--- config.mk ---
export PLATFORM = ihp-sg13g2
export DESIGN_NAME = pc_fetch_ctrl
export DESIGN_NICKNAME = d
export VERILOG_FILES = /design/src/rtl/pc_fetch_ctrl.sv
export SDC_FILE = /design/constraint.sdc
export NUM_CORES = 1
export LEC_CHECK = 0
export ABC_CLOCK_PERIOD_IN_PS = 1400
export BUFFER_PORTS_ARGS = -buffer_cell sg13g2_buf_4
export CAP_MARGIN = 20
export CORE_MARGIN = 20
export CORE_UTILIZATION = 43
export DETAILED_ROUTE_END_ITERATION = 10
export PLACE_DENSITY = 0.75
export SLEW_MARGIN = 10
export SYNTH_ARGS = -nofsm -noshare
export SYNTH_HDL_FRONTEND = slang
export SYNTH_SLANG_ARGS = --single-unit
--- constraint.sdc ---
create_clock -name clk -period 1.4 [get_ports clk]
set_clock_uncertainty 0.2 [all_clocks]
set_input_delay 0.14 -clock clk [delete_from_list [all_inputs] [get_ports clk]]
set_output_delay 0.14 -clock clk [all_outputs]
set_load 0.005 [all_outputs]
--- src/rtl/pc_fetch_ctrl.sv ---
// Fetch sequencing controller: drives PC hold/select, runs a single-outstanding
// imem request handshake, buffers the fetched instruction and applies redirects.
module pc_fetch_ctrl #(
  parameter int XLEN  = 32,
  parameter int CNT_W = 32
) (
  input  logic             clk,
  input  logic             rst,
  input  logic [XLEN-1:0]  cur_pc,
  output logic             stop_en,
  output logic             pc_sel,
  output logic [XLEN-1:0]  branch_tgt,
  input  logic             redirect_valid,
  input  logic [XLEN-1:0]  redirect_pc,
  output logic             imem_req,
  output logic [XLEN-1:0]  imem_addr,
  input  logic             imem_ready,
  input  logic             imem_rvalid,
  input  logic [XLEN-1:0]  imem_rdata,
  input  logic             dec_stall,
  output logic             if_valid,
  output logic [XLEN-1:0]  if_instr,
  output logic [XLEN-1:0]  if_pc,
  output logic             misalign_err,
  output logic [CNT_W-1:0] fetch_cnt
);

  // imem handshake: a request transfers on a cycle where imem_req && imem_ready;
  // its single response is the next cycle with imem_rvalid=1 (no ready on the
  // response side). Only one request is ever outstanding.
  typedef enum logic [2:0] {
    S_REQ   = 3'd0,
    S_WAIT  = 3'd1,
    S_VALID = 3'd2,
    S_DROP  = 3'd3,
    S_ERR   = 3'd4
  } state_t;

  state_t state_q, state_d;
  logic   pc_misaligned;

  assign pc_misaligned = (cur_pc[1:0] != 2'b00);

  always_ff @(posedge clk) begin
    if (rst) state_q <= S_REQ;
    else     state_q <= state_d;
  end

  always_comb begin
    state_d    = state_q;
    stop_en    = 1'b1;
    pc_sel     = 1'b0;
    imem_req   = 1'b0;
    imem_addr  = cur_pc;
    branch_tgt = redirect_pc;
    if (rst) begin
      state_d = S_REQ;
    end else if (redirect_valid) begin
      pc_sel  = 1'b1;
      stop_en = 1'b0;
      // A fetch still in flight must have its response swallowed in DROP.
      if ((state_q == S_WAIT || state_q == S_DROP) && !imem_rvalid) state_d = S_DROP;
      else                                                         state_d = S_REQ;
    end else begin
      case (state_q)
        S_REQ: begin
          if (pc_misaligned) begin
            state_d = S_ERR;
          end else begin
            imem_req = 1'b1;
            if (imem_ready) state_d = S_WAIT;
          end
        end
        S_WAIT:  if (imem_rvalid) state_d = S_VALID;
        S_VALID: begin
          stop_en = dec_stall;
          if (!dec_stall) state_d = S_REQ;
        end
        S_DROP:  if (imem_rvalid) state_d = S_REQ;
        S_ERR:   state_d = S_ERR;
        default: state_d = S_REQ;
      endcase
    end
  end

  always_ff @(posedge clk) begin
    if (rst) begin
      if_valid     <= 1'b0;
      if_instr     <= '0;
      if_pc        <= '0;
      misalign_err <= 1'b0;
      fetch_cnt    <= '0;
    end else if (redirect_valid) begin
      if_valid     <= 1'b0;
      misalign_err <= 1'b0;
    end else begin
      case (state_q)
        S_REQ: if (pc_misaligned) misalign_err <= 1'b1;
        S_WAIT: begin
          if (imem_rvalid) begin
            if_instr <= imem_rdata;
            if_pc    <= cur_pc;
            if_valid <= 1'b1;
          end
        end
        S_VALID: begin
          if (!dec_stall) begin
            if_valid  <= 1'b0;
            fetch_cnt <= fetch_cnt + CNT_W'(1);
          end
        end
        default: ;
      endcase
    end
  end

endmodule

==> results of run 1 <==
==> area by class of cell <==
class                   count  share of cell area
clock inverters            11            0.004088
repair buffers            370              0.3399
tie cells                 101             0.05005
clock buffers              17             0.05116
flip-flops and latches    101              0.3380
inverters                   5            0.001858
multi-input cells         343              0.2149
==> flip-flops by register name (all words and copies together), names as in the netlist <==
signal        count
fetch_cnt        32
if_instr         32
if_pc            32
state_q           3
if_valid          1
misalign_err      1
==> placed cells by master (no fill, tap or decap), types with 11 or more instances in the layout <==
cell                  instances
sg13g2_buf_4                210
sg13g2_a21oi_1               69
sg13g2_buf_2                 24
sg13g2_nand2_1              135
sg13g2_dfrbpq_1             100
sg13g2_tiehi                101
sg13g2_buf_1                 60
sg13g2_buf_16                16
sg13g2_nor2_1                29
sg13g2_nand4_1               15
sg13g2_xor2_1                18
sg13g2_inv_1                 16
sg13g2_dlygate4sd3_1         71
sg13g2_nand3_1               11
==> stage by stage <==
stage	area [um2]	instances	TNS, ns	utilization	worst slack, ns
after global routing	14650	948	-1.274	0.7346	-0.1149
after floorplan	9489	645	0	-	0.01208
after detailed placement	12420	843	-0.003903	0.6230	-0.003903
after CTS	14410	944	-0.03432	0.7228	-0.01600
after global placement	12420	843	0	0.6230	0.01672
final	14650	948	-0.07159	0.7346	-0.02833
==> power groups by stage <==
stage | logic [uW] | clock network, uW | registers, uW
after floorplan | 121 | 0 | 3960
after global placement | 291 | 0 | 3960
after detailed placement | 295 | 0 | 3960
after CTS | 422 | 2650 | 3920
after global routing | 470 | 2760 | 3920
final | 439 | 2600 | 3920
==> cells in the mapped netlist <==
master                instances
sg13g2_nand2_1              135
sg13g2_dfrbpq_1             101
sg13g2_buf_1                 90
sg13g2_a21oi_1               74
sg13g2_nor2_1                33
sg13g2_xor2_1                18
sg13g2_nand4_1               15
sg13g2_nand3_1               11
sg13g2_o21ai_1                9
sg13g2_or3_1                  8
sg13g2_nor2b_1                7
sg13g2_nor3_1                 6
sg13g2_inv_1                  5
sg13g2_and2_1                 4
sg13g2_nor4_1                 4
sg13g2_xnor2_1                4
sg13g2_mux2_1                 3
sg13g2_a22oi_1                2
sg13g2_and4_1                 2
sg13g2_buf_2                  2
sg13g2_nand2b_1               2
sg13g2_or2_1                  2
sg13g2_and3_1                 1
sg13g2_buf_4                  1
sg13g2_buf_8                  1
sg13g2_dlygate4sd2_1          1
sg13g2_nor3_2                 1
sg13g2_nor4_2                 1
sg13g2_or2_2                  1
sg13g2_tiehi                  1
==> how the worst max path moves through the flow <==
stage / startpoint / endpoint / slack (ns) / depth (start not counted)
2_1_floorplan: state_q[0]$_SDFFE_PP0P_ / fetch_cnt[29]$_SDFFE_PP0P_ / 0.01 / 6
3_3_place_gp: fetch_cnt[7]$_SDFFE_PP0P_ / fetch_cnt[12]$_SDFFE_PP0P_ / 0.02 / 6
3_5_place_dp: fetch_cnt[8]$_SDFFE_PP0P_ / fetch_cnt[16]$_SDFFE_PP0P_ / -0.004 / 6
4_1_cts: fetch_cnt[4]$_SDFFE_PP0P_ / fetch_cnt[7]$_SDFFE_PP0P_ / -0.02 / 8
5_1_grt: fetch_cnt[4]$_SDFFE_PP0P_ / fetch_cnt[31]$_SDFFE_PP0P_ / -0.11 / 8
6_report: fetch_cnt[4]$_SDFFE_PP0P_ / fetch_cnt[7]$_SDFFE_PP0P_ / -0.03 / 8
==> worst min-delay path, cell delays in order <==
cell	delay, ns
sg13g2_buf_4	0.07
sg13g2_inv_1	0.05
sg13g2_mux2_1	0.12
sg13g2_a21oi_1	0.08
sg13g2_nor3_1	0.03
==> routing by layer <==
layer   routed length (um)  share of wire  GRT usage
Metal4                 378          0.016   0.002968
Metal2               13700           0.57     0.2517
Metal3                9854           0.41     0.1413
Metal5                   0              0          0
==> logic make-up (layout without fill, tap and decap cells) <==
family                 count (synthesis)  count (layout)  synth area share
flip-flops                           101             101            0.5646
AO/OA/AOI/OAI                         85              85           0.08840
other                                  1             101         0.0008282
buffers and inverters                100             403           0.08572
multiplexers                           3               3          0.006211
XOR/XNOR                              22              22           0.03644
AND/OR/NAND/NOR                      233             233            0.2178
==> repair_timing <==
item                                   in CTS  in global routing
resized for setup                           3                 40
endpoints found under the hold margin      73                  0
pin swaps                                   3                 12
setup endpoints to repair                   7                 81
setup buffers                               2                  4
hold buffers                               71                  0
gates cloned                                0                  0
==> out/summary.md, run 1 <==
The worst min-delay path category was in2reg. The first global-routing pass estimated 36270 um of wire. The flow inserted 0 tap cells. Flop-to-flop setup slack: -0.03 ns. The endpoint identified for the worst register-to-register timing path is fetch_cnt[7]$_SDFFE_PP0P_.

The run gives 101 as the CTS sink count. The area taken by flip-flops and latches came out at 0.004950 mm2. The number of routed nets with antenna violations is 0, and the total global-route track usage is 0.09564. In this run the horizontal extent of the chip is 182.8 um. In this run the most critical hold path is launched from imem_rvalid.

Setup repair after global routing could not meet its margin everywhere. For this run, the slowest stage of the critical path takes 0.19 ns. The die covers 0.03340 mm2.

The run gives 1041 as the number of nets in the final layout. The worst register-to-register path begins at fetch_cnt[4]$_SDFFE_PP0P_. STA classifies the critical path endpoint as a flop. The logic gate share of total power is 0.063. The count of input and output buffers was 202.

The buffer levels on the longest clock path came out at 2. The most numerous cell type found on the critical path is sg13g2_buf_2. Summing all multi-input logic gate instances after layout gives 0.003148 mm2.

The run gives 0.5646 as the sequential area share after synthesis. The ratio of cells with drive above 1 in the final layout came out at 0.2901. Averaged over all synthesized cells, the footprint is 16.08 um2. For the count of yosys warnings during synthesis, the log shows 1.

Number of ports placed on the die boundary: 267. Summing every instance area after synthesis gives 0.008764 mm2. The critical-path cell with the highest stage delay is sg13g2_nor4_2.

The pin count of the biggest net entering global routing is 17, and the half-perimeter wire length after detailed placement is 18260 um. At the pin with the least slew margin, the transition time is 0.1811 ns. The analysis attributes to net switching a power of 1037 uW. On the critical path the largest part of the delay comes from simple AND/OR/NAND/NOR gates. TritonCTS built the clock tree.

Overall die height: 182.8 um. The portion of total power attributed to the clock network was 0.374; the total via count after detailed routing was 4739. The worst hold path terminates at state_q[1]$_SDFFE_PP0P_. The internal power was 5929 uW; the number of max-fanout violations in the final report was 1.

After clock tree synthesis, the clock-pin slew on the worst setup and hold paths is 0.03 ns. Setup violations remaining at the end of the flow were counted as 6. The run finished, with violations left. The analysis attributes to cell leakage a power of 0.4786 uW. STA puts the critical path data required time at 1.37 ns.

The critical path goes through nand4_1 -> buf_2 -> nor4_2 -> buf_2 -> buf_2 -> nand3_1 -> xor2_1 -> nor2_1. The average wire length per cell after detail routing was 25.24 um. For the effective utilization at floorplan, the log shows 0.4395. For the clock latency at the later pin of the worst-skew pair, the log shows 0.29 ns. The run gives 23930 um as the wire length reported by the detailed router.

After filler insertion, the fill cell instance count of the layout stands at 819. The worst-case IR drop observed on VDD is 0.01894 V. In this run, distinct cell masters in the synthesized netlist total 30. The post-route clock period utilization works out to 1.020. The share of total power in sequential cells is 0.563. The final reports fail on max-fanout violations, negative setup slack.

The number of cell instances on the worst register-to-register path came out at 8. Placer's final routability congestion estimate: 0.5883. Subtracting the final worst setup slack from the clock period gives 1.428 ns. The maximum net fanout on the critical path was 5.

After the first detailed-routing iteration, the DRC count stood at 246. The worst slack on hold paths was 0.03956 ns. The data arrival time of the worst path is 1.40 ns.

The total area inside the core boundary comes to 0.01994 mm2. After synthesis, the cell types taking the most area are sg13g2_dfrbpq_1 56%, sg13g2_nand2_1 11%, sg13g2_a21oi_1 7.7%. The kind of critical path was reg2reg. The max-cap check violation count was 0; the number of buffer and inverter stages on the critical path was 3. The cell count after synthesis was 545. The tree is rooted in a sg13g2_buf_8.

The normalized max-slew margin was 0.9278; the number of rows in the core area was 37. The total count of max-transition violations in the final report was 0. The switching part of the total power was 0.1488; the worst setup slack after layout was -0.02833 ns. The number of global-route vias before repair was 5057; the number of cells on the worst hold path was 5. The number of antenna violations at the first check in global routing was 0. In the routed design, unresolved DRC markers number 0.

The synthesized design contains 101 register bits. Static timing analysis puts the maximum clock frequency at 700.1 MHz. The area growth from synthesis to final layout was 67.12%; the count of TritonRoute iterations in the first routing pass was 4. The run gives 17 as the number of buffers inserted during clock tree synthesis.

In this run the number of H-tree levels came out at 4. The overflow left after global routing was 0; the number of endpoints with negative hold slack in the final report was 0. The tools report the antenna cell count as 0.

Dividing the detail-routed via count by the number of cells gives 4.999. The area fraction of the dominant cell type after synthesis came out at 0.5646. The power density over the cells was 475.6 mW/mm2.

Summed over all instances, the cell type with the most area after synthesis is sg13g2_dfrbpq_1. After layout, the design draws a total of 6966 uW. The worst setup path is launched from a flop.
No activity file was read; power rests on OpenSTA's default activity.
==> inputs of run 2 (changes only) <==
--- a/config.mk
+++ b/config.mk
@@ -8,8 +8,10 @@
 export ABC_CLOCK_PERIOD_IN_PS = 1400
 export BUFFER_PORTS_ARGS = -buffer_cell sg13g2_buf_4
 export CAP_MARGIN = 20
+export CELL_PAD_IN_SITES_DETAIL_PLACEMENT = 0
+export CELL_PAD_IN_SITES_GLOBAL_PLACEMENT = 1
 export CORE_MARGIN = 20
-export CORE_UTILIZATION = 43
+export CORE_UTILIZATION = 32
 export DETAILED_ROUTE_END_ITERATION = 10
 export PLACE_DENSITY = 0.75
 export SLEW_MARGIN = 10
==> run 2 against run 1 <==
  * The flow finishes with violations (max-fanout violations)
  * Critical path type unchanged
  * Clock-buffer cell count unchanged
  * Largest cell class unchanged
  * Die area up 26%
  * Global-route usage down 2.2 points
  * Critical path depth down 2
  * Flip-flop and latch count unchanged
  * Sequential power about the same
  * Critical endpoint is now fetch_cnt[25]$_SDFFE_PP0P_
==> out/summary.md, run 2 (synthesized netlist as in run 1, its figures left out) <==
The shortest clock period the worst path allows after layout was 1.383 ns (-0.04551 ns); the total die area was 0.04222 mm2 (+26%). The post-placement worst setup slack is -0.004973 ns (-0.001070 ns), and the highest achievable clock rate is 723.2 MHz (+3.3%). The CTS sink count was 101 (unchanged). The count of TritonRoute iterations in the first routing pass is 4 (unchanged), and the total area of multi-input combinational cells is 0.003133 mm2 (-0.46%). The count of input and output buffers is 202 (unchanged). The tools report the final-layout fill cell count as 1488 (+82%). The placer's final routability congestion estimate is 0.5913 (+0.51%).

The largest registers in the layout are fetch_cnt (32), if_instr (32), if_pc (32). The overflow left after global routing came out at 0 (unchanged). Busiest metal layer after global routing: Metal2. The signal on the critical path passes through or2_2 -> nor4_2 -> nand3_1 -> buf_4 -> or3_1 -> a21oi_2. Total global-route track usage: 0.07321 (-0.02243). The wire length reported by the detailed router was 23300 um (-2.6%); the number of cell instances on the worst register-to-register path was 6 (-2). The maximum net fanout on the critical path is 8 (+3), and the number of antenna violations at the first check in global routing is 0 (unchanged).

For the number of placed instances, taps included, the log shows 846 (+0.36%). The logs give 17 (unchanged) for the number of buffers inserted during clock tree synthesis and 4597 (-3.0%) for the total via count after detailed routing. The remaining design rule violation count was 0 (unchanged). The tools report the static power due to leakage as 0.8761 uW (+83%).

The run gives 0.004950 mm2 (unchanged) as the area taken by flip-flops and latches. The overall die width was 205.5 um (+12%). The tools report the startpoint of the most critical setup path as state_q[0]$_SDFFE_PP0P_. The checks that failed: max-fanout violations. The Metal2 demand-to-capacity share in global routing was 0.1819 (-0.06978). For the total count of max-transition violations in the final report, the log shows 0 (unchanged). For the number of rows in the core area, the log shows 43 (+16%).

The worst slack on hold paths came out at 0.04882 ns (+0.009262 ns). The number of ports placed on the die boundary is 267 (unchanged). The count of non-filler cells in the finished layout is 958 (+1.1%). The post-route clock period utilization came out at 0.9877 (-0.03251). Antenna cell count: 0 (unchanged). The worst register-to-register path begins at state_q[0]$_SDFFE_PP0P_.

The run gives 17 (unchanged) as the pin count of the biggest net entering global routing. The tools report the setup TNS as 0 ns (+0.07159 ns). The half-perimeter wire length after detailed placement was 18520 um (+1.4%); the number of routed nets with antenna violations was 0 (unchanged). The run gives 0 (unchanged) as the number of endpoints with negative hold slack in the final report. Relative to the synthesized area, the layout overhead comes to 68.57%. The number of max-fanout violations in the final report was 1 (unchanged). The top cell types in the final layout, fill and taps aside, are 204 x sg13g2_buf_4, 134 x sg13g2_nand2_1, 101 x sg13g2_tiehi.

The area of the core was 0.02684 mm2 (+35%). The run finished, with violations left. The Metal4 track utilization from global routing came out at 0.0009593 (-0.002008).

The worst setup path is captured at a flop. For the setup-violating endpoint count in the final report, the log shows 0 (-6). The tools report the launching element type of the critical path as a flop. The kind of critical path is reg2reg. The logs give 0 (unchanged) for the well tap count and 6961 uW (about the same) for the total power. For this design, the slowest cell found on the critical path is sg13g2_nor4_2. The library cell used most frequently in the layout, excluding fill and tap cells, is sg13g2_buf_4. The worst min-delay path category is in2reg. The average wire length per cell after detail routing is 24.32 um (-3.7%). In this run the worst setup path terminates at fetch_cnt[25]$_SDFFE_PP0P_.

The Metal3 layer usage reported by global route is 0.1174 (-0.02386), and the ratio of cells with drive above 1 in the final layout is 0.2839 (-0.006160). The clock transition at the registers of the reported paths was 0.03 ns (about the same). TritonCTS built the clock tree. The tools report the max-cap check violation count as 0 (unchanged).

Setup repair after global routing could not meet its margin everywhere. Power density over the cells: 471.2 mW/mm2 (-0.93%). The master cell of the clock root buffer is sg13g2_buf_8. The flop-to-flop setup slack was 0.02 ns (+0.05 ns). The overall die height came out at 205.5 um (+12%). The run gives 1.37 ns (about the same) as the required time at the worst-slack endpoint. The worst stage delay on the critical path came out at 0.20 ns (about the same).

The worst setup slack after layout is 0.01719 ns (+0.04551 ns). The tools report the normalized max-slew margin as 0.9269 (about the same). The worst register-to-register path ends at fetch_cnt[25]$_SDFFE_PP0P_.

The clock latency at the later pin of the worst-skew pair was 0.30 ns (about the same); the maximum vdd ir drop was 0.007423 V (-61%). The data arrival time of the worst path is 1.35 ns (-0.05 ns). The number of DRC markers after the initial detailed-route iteration is 139 (-43%), and the CTS H-tree depth is 4 (unchanged).

Worst-margin pin slew: 0.1833 ns (+0.002191 ns). The routed via count divided by cell count is 4.799 (-4.0%). Effective utilization at floorplan: 0.3265 (-0.1130). The tools report the number of nets in the final layout as 1051 (+0.96%). The wire length of the first global-routing pass was 34900 um (-3.8%).

The number of global-route vias before repair is 4942 (-2.3%), and the buffer levels on the longest clock path is 2 (unchanged).
==> run 2: changes by cell type in the layout (fill, tap and decap cells not counted), sizes merged <==
cell	delta
dlygate4sd3	-1
buf	+11
==> run 2: stage by stage <==
step | util | area, um2
floorplan | - | 9489
global placement | 0.4679 | 12560
detailed placement | 0.4679 | 12560
CTS | 0.5412 | 14530
global route | 0.5504 | 14770
finish | 0.5504 | 14770
==> run 2: routing by layer <==
| metal | part of all wire | wire (um) |
|---|---|---|
| Metal3 | 0.46 | 10610 |
| Metal2 | 0.53 | 12400 |
| Metal4 | 0.012 | 284 |
| Metal5 | 0 | 0 |
==> run 2: worst min-delay path by stage <==
| stage | startpoint | to | cells after the start |
|---|---|---|---|
| floorplan | imem_rdata[0] | if_instr[0]$_SDFFE_PP0P_ | 2 |
| global placement | redirect_pc[24] | branch_tgt[24] | 0 |
| detailed placement | redirect_pc[24] | branch_tgt[24] | 0 |
| CTS | redirect_valid | fetch_cnt[0]$_SDFFE_PP0P_ | 5 |
| global route | redirect_valid | fetch_cnt[0]$_SDFFE_PP0P_ | 5 |
| finish | redirect_valid | fetch_cnt[0]$_SDFFE_PP0P_ | 5 |
==> run 2: power breakdown <==
| group | internal (uW) | switching [uW] |
|---|---|---|
| clock network | 1730 | 870 |
| registers | 3920 | 3.86 |
| logic | 275 | 158 |
| total | 5930 | 1030 |
==> run 2: worst max-delay path, delay by kind of cell, from the launching register on <==
family	cells	cell delay [ns]
compound gates	1	0.07
flops	1	0.19
simple gates	4	0.66
buf+inv	1	0.13
==> run 2: timing repair <==
| action | in CTS | in global routing |
|---|---|---|
| setup endpoints to repair | 6 | 87 |
| cloned | 0 | 0 |
| setup buffers | 1 | 13 |
| hold endpoints to repair | 74 | 0 |
| hold buffers | 70 | 0 |
| pin swaps | 2 | 13 |
| resized for setup | 3 | 35 |
==> run 2: final cells by class <==
type                    instances  share of cell area
clock buffers                  17             0.05072
clock inverters                11            0.004053
inverters                       5            0.001842
multi-input cells             343              0.2121
flip-flops and latches        101              0.3351
tie cells                     101             0.04962
repair buffers                380              0.3466
==> inputs of run 3 (changes only) <==
--- a/config.mk
+++ b/config.mk
@@ -12,8 +12,10 @@
 export CELL_PAD_IN_SITES_GLOBAL_PLACEMENT = 1
 export CORE_MARGIN = 20
 export CORE_UTILIZATION = 32
+export CTS_BUF_LIST = sg13g2_buf_8 sg13g2_buf_16
 export DETAILED_ROUTE_END_ITERATION = 10
-export PLACE_DENSITY = 0.75
+export PLACE_DENSITY_LB_ADDON = 0.3
+export SKIP_CTS_REPAIR_TIMING = 1
 export SLEW_MARGIN = 10
 export SYNTH_ARGS = -nofsm -noshare
 export SYNTH_HDL_FRONTEND = slang
==> run 3 against run 2 <==
  * The flow still finishes with violations (max-fanout violations)
  * Fmax is 0.40% higher
  * Clock-buffer cell count unchanged
  * Cell area fell by 0.90%
  * First-iteration DRC count increased by 16%
  * Sequential power hardly changed
  * Non-clock buffer count decreased by 9
  * Highest routed layer unchanged
==> out/summary.md, run 3 (synthesized netlist as in run 1, its figures left out) <==
The Metal4 track utilization from global routing was 0.0006395 (-0.0003198); the buffer levels on the longest clock path was 2 (unchanged). The ratio of cells with drive above 1 in the final layout was 0.2803 (-0.003630). The busiest metal layer after global routing was Metal2. The startpoint identified for the worst register-to-register timing path is fetch_cnt[8]$_SDFFE_PP0P_.

Number of buffer and inverter stages on the critical path: 2 (+1). The worst setup slack after layout is 0.02265 ns (+0.005467 ns). Setup repair after global routing could not meet its margin everywhere. The largest registers in the layout are fetch_cnt (32), if_instr (32), if_pc (32).

The switching part of the total power was 0.1501 (+0.001900); the normalized max-slew margin was 0.9295 (+0.002596). The number of routed nets with antenna violations came out at 0 (unchanged). The min-delay analysis places its worst path in the category in2out. For hold timing, the worst endpoint is branch_tgt[16]. The worst stage delay on the critical path is 0.18 ns (-0.02 ns).

The net switching power of the design was 1047 uW (+1.5%); the maximum net fanout on the critical path was 5 (-3). The number of global-route vias before repair is 4680 (-5.3%), and the wire length of the first global-routing pass is 33390 um (-4.3%). The power density over the cells came out at 476.6 mW/mm2 (+1.1%). The tools report the portion of total power attributed to the clock network as 0.375 (about the same). Overflow left after global routing: 0 (unchanged). STA classifies the critical path endpoint as a flop. The pin count of the biggest net entering global routing is 17 (unchanged).

The effective utilization at floorplan came out at 0.3265 (unchanged). The run finished, with violations left. The placer's final routability congestion estimate came out at 0.6038 (+2.1%). The worst slack on hold paths is 0.08000 ns (+0.03118 ns), and the shortest clock period the worst path allows after layout is 1.377 ns (-0.005467 ns). The run gives 0.1188 (+0.001389) as the Metal3 layer usage reported by global route. The final reports fail on max-fanout violations. The tools report the setup-violating endpoint count in the final report as 0 (unchanged).

The number of cell instances on the worst register-to-register path came out at 7 (+1). The tools report the data arrival time of the worst path as 1.36 ns (about the same). For the number of antenna violations at the first check in global routing, the log shows 0 (unchanged).

The internal power came out at 5929 uW (about the same). On the critical path the largest part of the delay comes from simple AND/OR/NAND/NOR gates. Number of nets in the final layout: 1042 (-0.86%). For the remaining design rule violation count, the log shows 0 (unchanged). TritonCTS built the clock tree. The tools report the number of buffers inserted during clock tree synthesis as 17 (unchanged). Walking the worst path, the cells encountered are nand4_1 -> buf_2 -> nor3_1 -> nand3_1 -> buf_2 -> or3_1 -> a21oi_2. The logs give 101 (unchanged) for the CTS sink count and 0.562 (-0.002) for the share of total power in sequential cells. The run gives 4 (unchanged) as the count of TritonRoute iterations in the first routing pass. The tools report the reg-to-reg critical path endpoint as fetch_cnt[30]$_SDFFE_PP0P_. For the logic gate share of total power, the log shows 0.062 (about the same). The run gives 0 (unchanged) as the number of endpoints with negative hold slack in the final report. Leaving out fill and tap cells, the most frequent cells in the layout are 204 x sg13g2_buf_4, 134 x sg13g2_nand2_1, 101 x sg13g2_tiehi.

For the well tap count, the log shows 0 (unchanged). The number of ports placed on the die boundary is 267 (unchanged), and the area growth from synthesis to final layout is 67.06%. The total count of max-transition violations in the final report was 0 (unchanged); the number of cells on the worst hold path was 0 (-5).

The routed via count divided by cell count is 4.867 (+1.4%). The required time at the worst-slack endpoint is 1.38 ns (about the same). The logs give 0.1698 (-0.01215) for the Metal2 demand-to-capacity share in global routing and 0.8910 uW (+1.7%) for the static power due to leakage. The overall die width was 205.5 um (unchanged). For this design, the slowest cell found on the critical path is sg13g2_dfrbpq_1.

The highest achievable clock rate came out at 726.0 MHz (+0.40%). The critical path is of the reg2reg type. Number of gates on the worst path with buffers counted: 7 (+1).

The tools report the wire length reported by the detailed router as 23570 um (+1.2%). The total global-route track usage was 0.07089 (-0.002322). The CTS H-tree depth was 4 (unchanged); the number of DRC markers after the initial detailed-route iteration was 161 (+16%). The run gives 0 (unchanged) as the antenna cell count.

The most frequent standard cell in the layout excluding fill and tap cells was sg13g2_buf_4. The post-route clock period utilization was 0.9838 (-0.003905); the total via count after detailed routing was 4619 (+0.48%). The flop-to-flop setup slack came out at 0.02 ns (about the same). The post-placement worst setup slack is -0.007628 ns (-0.002656 ns). The master cell of the clock root buffer is sg13g2_buf_8.

The total die area was 0.04222 mm2 (unchanged). The tools report the launching element type of the critical path as a flop. Area of the core: 0.02684 mm2 (unchanged). The clock transition at the registers of the reported paths is 0.03 ns (about the same), and the half-perimeter wire length after detailed placement is 18450 um (-0.35%).

For the maximum vdd ir drop, the log shows 0.008037 V (+8.3%). The max-cap check violation count came out at 0 (unchanged). The most frequent cell on the critical path was sg13g2_buf_2. The clock latency at the later pin of the worst-skew pair was 0.30 ns (about the same); the setup TNS was 0 ns (unchanged). The average wire length per cell after detail routing was 24.84 um (+2.1%). In this run the most critical hold path is launched from redirect_pc[16]. The number of rows in the core area is 43 (unchanged), and the count of input and output buffers is 202 (unchanged). The overall die height came out at 205.5 um (unchanged). The worst-margin pin slew was 0.1768 ns (-0.006508 ns); the number of max-fanout violations in the final report was 1 (unchanged).
-- run 3: changes by cell type in the layout (fill, tap and decap cells not counted) --
cell | before | now
sg13g2_a21oi_2 | 4 | 3
sg13g2_a21oi_1 | 70 | 71
sg13g2_buf_1 | 74 | 71
sg13g2_buf_8 | 14 | 11
sg13g2_dlygate4sd3_1 | 70 | 69
sg13g2_buf_2 | 19 | 17
-- run 3: final cells by class --
| cell class | instances | area, um2 |
|---|---|---|
| tie cells | 101 | 733.0 |
| repair buffers | 371 | 4993 |
| flip-flops and latches | 101 | 4950 |
| clock inverters | 11 | 59.88 |
| multi-input cells | 343 | 3128 |
| inverters | 5 | 27.22 |
| clock buffers | 17 | 749.3 |
| fillers | 1464 | 12200 |
-- run 3: metal layers --
metal	routed length, um	vias to the layer above	share of wire
Metal1	-	2515	-
Metal4	199	0	0.0084
Metal5	0	-	0
Metal2	12710	2054	0.54
Metal3	10660	50	0.45
-- run 3: how the worst max path moves through the flow --
stage                               from                         end  slack, ns
2_1_floorplan    state_q[0]$_SDFFE_PP0P_  fetch_cnt[29]$_SDFFE_PP0P_       0.01
3_3_place_gp                   dec_stall  fetch_cnt[23]$_SDFFE_PP0P_     -0.001
3_5_place_dp                   dec_stall   fetch_cnt[8]$_SDFFE_PP0P_     -0.008
4_1_cts          state_q[0]$_SDFFE_PP0P_                    imem_req      -0.06
5_1_grt        fetch_cnt[4]$_SDFFE_PP0P_  fetch_cnt[25]$_SDFFE_PP0P_      -0.14
6_report       fetch_cnt[8]$_SDFFE_PP0P_  fetch_cnt[30]$_SDFFE_PP0P_       0.02
-- run 3: per-stage QoR --
stage / utilization / instances / total power, uW / instance area, um2
2_1_floorplan: - / 645 / 4080 / 9489
3_3_place_gp: 0.4683 / 849 / 4257 / 12570
3_5_place_dp: 0.4683 / 849 / 4258 / 12570
4_1_cts: 0.4984 / 877 / 6915 / 13380
5_1_grt: 0.5455 / 949 / 7183 / 14640
6_report: 0.5455 / 949 / 6978 / 14640
-- run 3: power groups by stage --
| stage | Clock [uW] | Combinational, uW | Sequential, uW |
|---|---|---|---|
| floorplan | 0 | 121 | 3960 |
| global placement | 0 | 298 | 3960 |
| detailed placement | 0 | 299 | 3960 |
| CTS | 2690 | 300 | 3920 |
| global route | 2800 | 467 | 3920 |
| finish | 2620 | 436 | 3920 |
